==> src/rtl/alu_issue_ctrl.sv <==
// alu_issue_ctrl
//   Issue-side controller for a combinational ALU. A request (ALUOp/Funct/A/B)
//   is accepted over a valid/ready handshake and decoded to the 4-bit ALU
//   select. Registered Op1/Op2/Sel are held for the op's cycle budget. The
//   ALU output and zero flag are then captured into a result register, which
//   is returned over a valid/ready handshake.
//
//   Ports
//     clk, reset          clock; synchronous active-high reset
//     ReqValid/ReqReady   request handshake
//     ALUOp, Funct, A, B  request fields
//     Op1, Op2, Sel       registered ALU inputs (this block is their only driver)
//     AluOut, AluZF       combinational ALU result and zero flag
//     RspValid/RspReady   response handshake
//     Result, ZF          captured result and zero flag
//     IllegalOp, DivZero  response status flags
//
//   Optional feature: define ALU_ISSUE_PIPE_EN so that a response retiring in
//   DONE can accept the next request on the same edge. ReqReady then
//   includes DONE & RspReady.
module alu_issue_ctrl #(
  parameter int WIDTH      = 32,
  parameter int MUL_CYCLES = 4,
  parameter int DIV_CYCLES = 8
) (
  input  logic             clk,
  input  logic             reset,
  input  logic             ReqValid,
  output logic             ReqReady,
  input  logic [1:0]       ALUOp,
  input  logic [5:0]       Funct,
  input  logic [WIDTH-1:0] A,
  input  logic [WIDTH-1:0] B,
  output logic [WIDTH-1:0] Op1,
  output logic [WIDTH-1:0] Op2,
  output logic [3:0]       Sel,
  input  logic [WIDTH-1:0] AluOut,
  input  logic             AluZF,
  output logic             RspValid,
  input  logic             RspReady,
  output logic [WIDTH-1:0] Result,
  output logic             ZF,
  output logic             IllegalOp,
  output logic             DivZero
);

  localparam int MAXC  = (MUL_CYCLES > DIV_CYCLES) ? MUL_CYCLES : DIV_CYCLES;
  localparam int CNT_W = (MAXC > 1) ? $clog2(MAXC) : 1;
  localparam logic [CNT_W-1:0] MUL_LAST = CNT_W'(MUL_CYCLES - 1);
  localparam logic [CNT_W-1:0] DIV_LAST = CNT_W'(DIV_CYCLES - 1);

  typedef enum logic [1:0] {
    IDLE = 2'd0,
    EXEC = 2'd1,
    DONE = 2'd2
  } state_t;

  state_t           state;
  logic [CNT_W-1:0] cnt;
  logic             ill_pend;
  logic             dz_pend;

  logic [3:0]       dec_sel;
  logic             dec_ill;
  logic             dec_dz;
  logic [CNT_W-1:0] dec_cnt;
  logic             accept;

  // Decode of the request currently on the input bus. An illegal request
  // maps to AND with Op2 forced to zero, so the ALU yields 0 and ZF=1. Every
  // Sel the ALU sees is therefore a decoded value. A DIV by zero skips the
  // wait because its result is forced and does not come from the ALU.
  always_comb begin
    dec_sel = 4'b0000;
    dec_ill = 1'b0;
    dec_dz  = 1'b0;
    dec_cnt = '0;
    case (ALUOp)
      2'b00: dec_sel = 4'b0010;
      2'b01: dec_sel = 4'b0110;
      2'b10: begin
        case (Funct)
          6'b100000: dec_sel = 4'b0010;
          6'b100010: dec_sel = 4'b0110;
          6'b100100: dec_sel = 4'b0000;
          6'b100101: dec_sel = 4'b0001;
          6'b101010: dec_sel = 4'b0111;
          6'b011000: begin
            dec_sel = 4'b0101;
            dec_cnt = MUL_LAST;
          end
          6'b011010: begin
            dec_sel = 4'b1111;
            if (B == '0) dec_dz  = 1'b1;
            else         dec_cnt = DIV_LAST;
          end
          default: dec_ill = 1'b1;
        endcase
      end
      default: dec_ill = 1'b1;
    endcase
  end

`ifdef ALU_ISSUE_PIPE_EN
  assign ReqReady = (state == IDLE) || ((state == DONE) && RspReady);
`else
  assign ReqReady = (state == IDLE);
`endif

  assign accept = ReqValid && ReqReady;

  always_ff @(posedge clk) begin
    if (reset) begin
      state     <= IDLE;
      cnt       <= '0;
      ill_pend  <= 1'b0;
      dz_pend   <= 1'b0;
      Op1       <= '0;
      Op2       <= '0;
      Sel       <= 4'b0000;
      Result    <= '0;
      ZF        <= 1'b0;
      IllegalOp <= 1'b0;
      DivZero   <= 1'b0;
      RspValid  <= 1'b0;
    end else if (accept) begin
      // Accept edge: this is the only place where the ALU inputs change.
      // It also retires any response still in DONE (pipelined build).
      Op1       <= A;
      Op2       <= dec_ill ? '0 : B;
      Sel       <= dec_sel;
      cnt       <= dec_cnt;
      ill_pend  <= dec_ill;
      dz_pend   <= dec_dz;
      IllegalOp <= 1'b0;
      DivZero   <= 1'b0;
      RspValid  <= 1'b0;
      state     <= EXEC;
    end else begin
      case (state)
        EXEC: begin
          if (cnt != '0) begin
            cnt <= cnt - 1'b1;
          end else begin
            Result    <= dz_pend ? '1 : AluOut;
            ZF        <= dz_pend ? 1'b0 : AluZF;
            IllegalOp <= ill_pend;
            DivZero   <= dz_pend;
            RspValid  <= 1'b1;
            state     <= DONE;
          end
        end
        DONE: begin
          if (RspReady) begin
            RspValid <= 1'b0;
            state    <= IDLE;
          end
        end
        default: state <= IDLE;
      endcase
    end
  end

endmodule

==> config.mk <==
export PLATFORM = ihp-sg13g2
export DESIGN_NAME = alu_issue_ctrl
export DESIGN_NICKNAME = d
export VERILOG_FILES = /design/src/rtl/alu_issue_ctrl.sv
export SDC_FILE = /design/constraint.sdc
export NUM_CORES = 1
export LEC_CHECK = 0
export BUFFER_PORTS_ARGS = -buffer_cell sg13g2_buf_2
export CORE_MARGIN = 17
export CORE_UTILIZATION = 54
export DETAILED_ROUTE_END_ITERATION = 12
export PLACE_DENSITY = 0.88
export SLEW_MARGIN = 10
export SYNTH_ARGS = -nofsm -noshare
export SYNTH_HDL_FRONTEND = slang
export SYNTH_SLANG_ARGS = --single-unit
==> constraint.sdc <==
create_clock -name clk -period 2.25 [get_ports clk]
set_input_delay 0.3375 -clock clk [delete_from_list [all_inputs] [get_ports clk]]
set_output_delay 0.3375 -clock clk [all_outputs]
set_load 0.02 [all_outputs]
Yosys cells after proc, flatten, opt, wreduce, memory -nomap -nowiden
Cells that the tools add are included.

Word-level logic and storage cells: 71. Register bits: 111.

Bitwise gates (word level): 2. Equality and inequality tests: 15. $add $sub $neg: 1. Mux-type cells: 23. Reductions and logical operators: 17.

Operators with widths (number): $mux W32 (2); $logic_not A32 Y1 (1); $eq A6 B6 Y1 const B (5); $pmux W4 S6 (1); $mux W3 (5); $eq A6 B5 Y1 const B (2); $pmux W4 S3 (1); $mux W1 (8); $reduce_and A2 Y1 (4); $reduce_or A7 Y1 (1); $ne A3 B3 Y1 const B (2); $pmux W3 S2 (1); $reduce_and A3 Y1 (2); $reduce_bool A2 Y1 (3); $eq A2 B1 Y1 const B (2); $eq A2 B2 Y1 const B (2); $logic_not A2 Y1 (2); $mux W2 (2); $ne A2 B2 Y1 const B (2); $pmux W1 S2 (2); $pmux W2 S2 (1); $reduce_or A2 Y1 (2); $reduce_bool A3 Y1 (1); $sub A3 B1 Y3 const B (1); 2 further kinds (3).

Depth between registers and ports, before layout
Gate-level depths: netlist (run 1).

Depth after elaboration: 5. Depth in mapped cells: 7.

Least setup slack after synthesis (run 1)
OpenSTA, ideal clock, no wires.

Path kind: input-to-reg. From: input Funct[2]. To: register Op2[10]. Buffers on the path: 2. Library setup time: 126 ps. Data required time: 2124 ps. Stages: 7. Path slack: 1072 ps. Data arrival time: 1052 ps. Path through: mux2_1 nor4_2 nor3_1 or3_1 buf_8 buf_16 o21ai_1.

Longest elaborated chain between the ends: 5. Elaborated cells on any way between the ends: 11. Classes of those cells: eq/ne: 7; mux: 3; reduce/logical: 1.

Ends and longest elaborated chain: from (decl) (line 31) `input logic [5:0] Funct,`; $eq A6 B5 Y1 or $eq A6 B6 Y1 (tied branches) (line 82) `case (Funct)`; $reduce_or A7 Y1 (no line) (*); $mux W1 (*) (line 82); $pmux W1 S2 (*) (line 78) `case (ALUOp)`; $mux W32 (*) (line 130) `Op2 <= dec_ill ? '0 : B;`; to (signal assigned) (line 130); to (decl) (line 35) `output logic [WIDTH-1:0] Op2,`.

Every way passes the cells marked *; elsewhere a longest branch is shown, timed or not. A chain may end at the register's enable or synchronous reset.

Final worst setup path (run 1)
From: register state[0]. To: register Result[27].

Longest elaborated chain between the ends: 4. Elaborated cells on any way between the ends: 5. Classes of those cells: eq/ne: 1; bitwise: 1; reduce/logical: 3.

Ends and longest elaborated chain: from (decl) (line 58) `state_t state;`; from (signal assigned) (line 114) `state <= IDLE;`; from (signal assigned) (line 138) `state <= EXEC;`; from (signal assigned) (line 150) `state <= DONE;`; $logic_not A2 Y1 (line 107) `assign ReqReady = (state == IDLE);`; $logic_and A1 B1 Y1 (line 110) `assign accept = ReqValid && ReqReady;`; $not A1 Y1 (no line); $reduce_and A3 Y1 (no line) (*); to (signal assigned) (line 145) `Result <= dz_pend ? '1 : AluOut;`; to (decl) (line 41) `output logic [WIDTH-1:0] Result,`.

Marks and branches as above.

==> results of run 1 <==
==> cell families (layout without fill, tap and decap cells) <==
group,count (synthesis),after routing,share of synthesized area
AND/OR/NAND/NOR,260,260,0.237
flip-flops,111,111,0.590
AO/OA/AOI/OAI,91,91,0.0917
buffers and inverters,74,314,0.0789
other,1,111,0.000787
multiplexers,1,1,0.00197
==> layer usage <==
| metal | share of wire | track usage |
|---|---|---|
| Metal2 | 0.57 | 0.283 |
| Metal3 | 0.40 | 0.144 |
| Metal4 | 0.036 | 0.00306 |
| Metal5 | 0 | 0 |
==> per-stage QoR <==
step / hold WS, ns / worst slack (ns) / util / instances
floorplan: 0.265 / 1.07 / - / 648
global route: 0.146 / 0.653 / 0.727 / 888
finish: 0.169 / 0.761 / 0.727 / 888
detailed placement: 0.276 / 0.652 / 0.704 / 870
global placement: 0.273 / 0.724 / 0.704 / 870
CTS: 0.156 / 0.779 / 0.727 / 888
==> report_power, final <==
group	switching (W)	internal, W
logic	0.000383	0.000238
registers	0.0000622	0.00289
clock network	0.000439	0.000538
==> worst min-delay path by stage <==
stage                     endpoint  startpoint
after floorplan             cnt[2]      cnt[2]
after global placement     Op2[23]     Op2[23]
after detailed placement    Op2[8]      Op2[8]
after CTS                   Op1[6]        A[6]
after global routing       Op1[30]       A[30]
final                       Op1[1]        A[1]
==> placed cells by master (no fill, tap or decap) <==
| master | count |
|---|---|
| buf_2 | 215 |
| dfrbpq_1 | 111 |
| tiehi | 111 |
| nand2_1 | 106 |
| nor3_1 | 67 |
| a21oi_1 | 45 |
| buf_1 | 44 |
| nor2_1 | 42 |
| o21ai_1 | 39 |
| inv_1 | 38 |
| buf_8 | 16 |
| nor4_1 | 8 |
| nand2b_1 | 7 |
| or3_1 | 5 |
| nand3_1 | 4 |
| a22oi_1 | 4 |
| nand4_1 | 4 |
| nor2b_1 | 4 |
| nor2_2 | 3 |
| nand3b_1 | 3 |
| a21o_1 | 2 |
| nor4_2 | 2 |
| and2_2 | 1 |
| nand2_2 | 1 |
| or2_1 | 1 |
| or4_1 | 1 |
| and4_1 | 1 |
| a221oi_1 | 1 |
| mux2_1 | 1 |
| buf_4 | 1 |
==> flip-flops by register name, summed over array words and instances, names as in the netlist <==
signal,flops
Op1,32
dz_pend,1
Result,32
Op2,32
DivZero,1
cnt,3
ZF,1
RspValid,1
ill_pend,1
IllegalOp,1
Sel,4
state,2
==> worst register-to-register path, stage by stage (launching register included) <==
cell and delay [ns]:
dfrbpq_1 0.24, nand2b_1 0.09, or2_1 0.14, nor3_1 0.41, buf_1 0.26, nor2_1 0.06, nor3_1 0.14
==> cell type report <==
cell class                 count  area, µm²
clock buffer                  17        392
clock inverter                 1       5.44
fill                         806       4560
inverter                      37        201
multi-input combinational    352       3050
sequential                   111       5440
tie                          111        806
timing repair buffer         259       2270
==> impl_metrics.py, run 1 <==
metrics = {
    "routing": {
        "drc": 0,
        "detail_route.wirelength_um": 21300,
        "wl_metal4_um": 766,
        "detailroute.wirelength.metal3_um": 8480,
        "drt_first_iter_violations": 283,
        "dr_total_vias": 4736,
        "routed_via_count_divided_by_cell_count": 5.33,
        "routedLengthmetal2_um": 12100,
        "first_pass_iters": 4,
        "postRouteAntennaNets": 0,
        "routed_wirelength_normalized_by_instance_count_um": 24.0,
    },
    "critical_path": {
        "timing.critical_path.from_type": "register",
        "reg2reg_depth": 6,
        "timing.critical_path.depth": 6,
        "crit_top_cell": "nor3_1",
        "worst_setup_path_startpoint": "state[0]",
        "critPathKind": "register to register",
        "crit_path_max_incr_delay_ns": 0.41,
        "endpoint": "Result[27]",
        "buffers_and_inverters_on_the_worst_path": 1,
        "critical-path-top-delay-family": "simple AND/OR/NAND/NOR gates",
        "timing.critical_path.cells": "nand2b_1, or2_1, nor3_1, buf_1, nor2_1, nor3_1",
        "worst_r2r_endpoint": "Result[27]",
        "worstReg2RegStart": "state[0]",
        "crit_arrival_ns": 1.68,
        "ff2ff_setup_slack_ns": 0.76,
        "critical_path.endpoint_type": "register",
        "critPathRequiredTime_ns": 2.44,
        "timing.critical_path.fanout_max": 7,
        "critical-path-slowest-cell": "nor3_1",
    },
    "run": {
        "drv_cap": 0,
    },
    "sta": {
        "finalSetupTns_ns": 0,
        "timing.final.hold_violations": 0,
        "unrepaired_setup_endpoints_after_global_routing": "no",
        "number_of_max_fanout_violations_in_the_final_report": 1,
        "clock_period_minus_worst_slack_ns": 1.49,
        "setup_violations_final": 0,
        "timing.max_slew.rel_slack": 0.798,
        "worst_slew_pin_slew_ns": 0.506,
        "fraction_of_the_cycle_the_final_worst_path_needs": 0.662,
        "final_slew_viol_count": 0,
        "timing.fmax_ghz": 0.672,
        "worst_clock_skew_ns": 0.00622,
    },
    "power": {
        "p_leak_nw": 351,
        "power-per-cell-area_nw_per_um2": 374,
        "worst_ir_drop_vdd_uv": 8190,
        "power.total_w": 0.00455,
    },
    "cts": {
        "post_cts.resized_instances": 0,
        "post_cts_hold_buffer_count": 0,
        "postCtsSetupBuffers": 0,
        "clk_transition_reported_paths_ns": 0.04,
        "tritoncts.num_buffers": 17,
        "clock_sink_count": 111,
        "cts_max_path_buffers": 2,
        "htree_num_levels": 4,
        "worst_skew_pair.late_latency_ns": 0.34,
        "ctsRootBufferMaster": "buf_4",
        "tritoncts": "done",
    },
    "synthesis": {
        "top_post_synthesis_cells_by_count": "dfrbpq_1, nand2_1, nor3_1, a21oi_1, nor2_1",
        "synthCells": 538,
        "yosysWarnings": 1,
        "yosys.cell_count.top_type": "dfrbpq_1",
        "netlist-cell-type-count": 31,
        "sequential_cell_area_fraction_in_the_yosys_report": 0.590,
        "synth_top_cells_by_area": "dfrbpq_1, nand2_1, nor3_1",
        "synth_top_cell_area_share": 0.590,
        "yosys_register_bits": 111,
        "synthFlopType": "dfrbpq_1",
        "yosysTopAreaCell": "dfrbpq_1",
        "syn_avg_cell_area_um2": 17.1,
        "post_synth_instance_area_um2": 9220,
    },
    "grt": {
        "grt_pass1_wl_um": 31900,
        "maximum_number_of_pins_on_one_net_before_global_route_repair": 17,
        "antenna_violations_before_repair": 0,
        "overflow": 0,
        "grt_util_all_layers": 0.103,
        "via_count_of_the_first_global_routing_pass": 4788,
    },
    "placed_design": {
        "hpwl_detailed_um": 18100,
        "portBuffers": 213,
        "placedInstanceArea_um2": 11800,
        "routabilityCongestion": 0.547,
    },
    "floorplanning": {
        "die-area_um2": 27100,
        "row_count": 34,
        "nWellTaps": 0,
        "die_w_um": 165,
        "floorplan.initialDensity": 0.552,
        "chipHeight_um": 165,
        "core-area_um2": 16700,
        "number_of_top_level_design_ports": 214,
    },
    "final_layout": {
        "num_antenna_cells": 0,
        "area_growth_pct": 31.9,
        "drive_gt1_frac": 0.269,
        "net_count_reported_at_finish": 998,
        "post-route-cell-area_um2": 12200,
    },
    "outcome": {
        "run_status": "finished with violations",
        "failing_checks": "max-fanout violations",
    },
    "worst_hold_path": {
        "hold_path.class": "input port to register",
        "min_delay_path_depth": 3,
    },
}
Power figures use the tool's default switching activity.
==> inputs of run 2 (changes only) <==
--- a/config.mk
+++ b/config.mk
@@ -7,9 +7,9 @@
 export LEC_CHECK = 0
 export BUFFER_PORTS_ARGS = -buffer_cell sg13g2_buf_2
 export CORE_MARGIN = 17
-export CORE_UTILIZATION = 54
+export CORE_UTILIZATION = 50
 export DETAILED_ROUTE_END_ITERATION = 12
-export PLACE_DENSITY = 0.88
+export PLACE_DENSITY = 0.82
 export SLEW_MARGIN = 10
 export SYNTH_ARGS = -nofsm -noshare
 export SYNTH_HDL_FRONTEND = slang
==> constraint.sdc (replaced) <==
create_clock -name clk -period 1.4 [get_ports clk]
set_input_delay 0.21 -clock clk [delete_from_list [all_inputs] [get_ports clk]]
set_output_delay 0.21 -clock clk [all_outputs]
set_load 0.02 [all_outputs]
==> impl_metrics.py, run 2 (synthesis gave the netlist of run 1 again) <==
metrics = {
    "sta": {
        "fraction_of_the_cycle_the_final_worst_path_needs": 0.893,
        "unrepaired_setup_endpoints_after_global_routing": "no",
        "finalSetupTns_ns": 0,
        "worst_clock_skew_ns": 0.00385,
        "timing.max_slew.rel_slack": 0.907,
        "clock_period_minus_worst_slack_ns": 1.25,
        "timing.fmax_ghz": 0.800,
        "timing.final.hold_violations": 0,
        "post-route-worst-setup-slack_ns": 0.150,
        "setup_violations_final": 0,
        "number_of_max_fanout_violations_in_the_final_report": 1,
        "final_slew_viol_count": 0,
        "worst_slew_pin_slew_ns": 0.234,
    },
    "final_layout": {
        "layout.cells.most_common": "buf_2",
        "multi_input_area_um2": 3050,
        "area_growth_pct": 32.0,
        "regArea_um2": 5440,
        "top_regs": "Op1 x32, Op2 x32, Result x32",
        "num_antenna_cells": 0,
        "net_count_reported_at_finish": 1000,
        "drive_gt1_frac": 0.270,
        "nFillCells": 875,
        "final_cell_mix": "buf_2, dfrbpq_1, tiehi",
    },
    "routing": {
        "drc": 0,
        "dr_total_vias": 4659,
        "routedLengthmetal2_um": 11800,
        "routed_wirelength_normalized_by_instance_count_um": 23.7,
        "drt_first_iter_violations": 243,
        "detailroute.wirelength.metal3_um": 8770,
        "wl_metal4_um": 511,
        "detail_route.wirelength_um": 21100,
        "routed_via_count_divided_by_cell_count": 5.23,
        "postRouteAntennaNets": 0,
        "first_pass_iters": 4,
    },
    "floorplanning": {
        "chipHeight_um": 170,
        "core-area_um2": 17900,
        "floorplan.initialDensity": 0.515,
        "number_of_top_level_design_ports": 214,
        "nWellTaps": 0,
        "die-area_um2": 28800,
        "die_w_um": 170,
        "row_count": 35,
    },
    "cts": {
        "post_cts.resized_instances": 0,
        "worst_skew_pair.late_latency_ns": 0.33,
        "htree_num_levels": 4,
        "tritoncts.num_buffers": 17,
        "ctsRootBufferMaster": "buf_4",
        "postCtsSetupBuffers": 0,
        "tritoncts": "done",
        "clock_sink_count": 111,
        "cts_max_path_buffers": 2,
        "post_cts_hold_buffer_count": 0,
        "clk_transition_reported_paths_ns": 0.04,
    },
    "critical_path": {
        "crit_top_cell": "nor3_1",
        "timing.critical_path.cells": "nand2b_1, or2_1, nor3_1, buf_2, buf_1, nor2_1, nor3_1",
        "timing.critical_path.from_type": "register",
        "reg2reg_depth": 7,
        "crit_arrival_ns": 1.44,
        "critPathRequiredTime_ns": 1.59,
        "critical-path-slowest-cell": "dfrbpq_1",
        "critical_path.endpoint_type": "register",
        "crit_path_max_incr_delay_ns": 0.24,
        "critPathKind": "register to register",
        "ff2ff_setup_slack_ns": 0.15,
        "worstReg2RegStart": "state[0]",
        "timing.critical_path.fanout_max": 8,
        "worst_r2r_endpoint": "Result[5]",
    },
    "power": {
        "power.switching_fraction": 0.196,
        "seq_pwr_share": 0.647,
        "p_int_w": 0.00589,
        "combinationalPowerShare": 0.136,
        "net-switching-power_w": 0.00143,
        "worst_ir_drop_vdd_uv": 11100,
        "power-per-cell-area_nw_per_um2": 601,
        "p_leak_nw": 427,
        "relative_contribution_of_the_clock_network_to_total_power": 0.217,
    },
    "grt": {
        "grt_pass1_wl_um": 32000,
        "overflow": 0,
        "grt_util_all_layers": 0.0972,
        "maximum_number_of_pins_on_one_net_before_global_route_repair": 17,
        "via_count_of_the_first_global_routing_pass": 4799,
        "antenna_violations_before_repair": 0,
    },
    "placed_design": {
        "hpwl_detailed_um": 17800,
        "portBuffers": 213,
        "routabilityCongestion": 0.556,
        "pre_cts_slack_ns": 0.0757,
    },
    "worst_hold_path": {
        "hold_path.class": "input port to register",
        "min_delay_path_depth": 3,
        "whs_endpoint": "Op1[30]",
        "hold_path.startpoint": "A[30]",
    },
    "outcome": {
        "failing_checks": "max-fanout violations",
        "run_status": "finished with violations",
    },
    "run": {
        "drv_cap": 0,
    },
}
[run 2: final cells by class]
cell class,instances,share of cell area
Sequential cell,111,0.447
Tie cell,111,0.0661
Timing Repair Buffer,261,0.188
Clock inverter,1,0.000447
Multi-Input combinational cell,352,0.250
Clock buffer,17,0.0322
Inverter,37,0.0165
[run 2: routing by layer]
layer   vias up  share of wire  global-route usage
Metal5        -              0                   0
Metal4        0          0.024             0.00316
Metal3      105           0.42               0.144
Metal2     2092           0.56               0.255
Metal1     2462              -                   -
[run 2: worst max-delay path by stage]
stage,startpoint,endpoint,slack (ns),cells after the start
floorplan,state[1],cnt[0],0.35,7
finish,state[0],Result[5],0.15,7
global route,state[0],Result[5],0.01,7
CTS,state[0],Result[5],0.16,7
global placement,B[23],dz_pend,0.13,6
detailed placement,Funct[2],Op2[8],0.08,7
[run 2: power groups by stage]
stage               sequential, W  combinational (W)  clock, W
floorplan                 0.00490           0.000473         0
global placement          0.00478           0.000958         0
detailed placement        0.00478           0.000986         0
CTS                       0.00474           0.000988   0.00163
global route              0.00475            0.00109   0.00174
finish                    0.00474           0.000993   0.00159
[run 2: worst max-delay path: cells and delay by family (launching register included)]
| family | cells | cell delay (ns) |
|---|---|---|
| flops | 1 | 0.24 |
| simple gates | 5 | 0.54 |
| buf+inv | 2 | 0.32 |
[run 2: through the flow]
stage               total power (W)   util  cell area [µm²]  hold slack (ns)  cells
CTS                         0.00736  0.680            12200           0.0339    890
global route                0.00758  0.680            12200           0.0165    890
detailed placement          0.00577  0.658            11800            0.278    872
floorplan                   0.00538      -            10000            0.265    648
finish                      0.00732  0.680            12200           0.0490    890
global placement            0.00573  0.658            11800            0.272    872
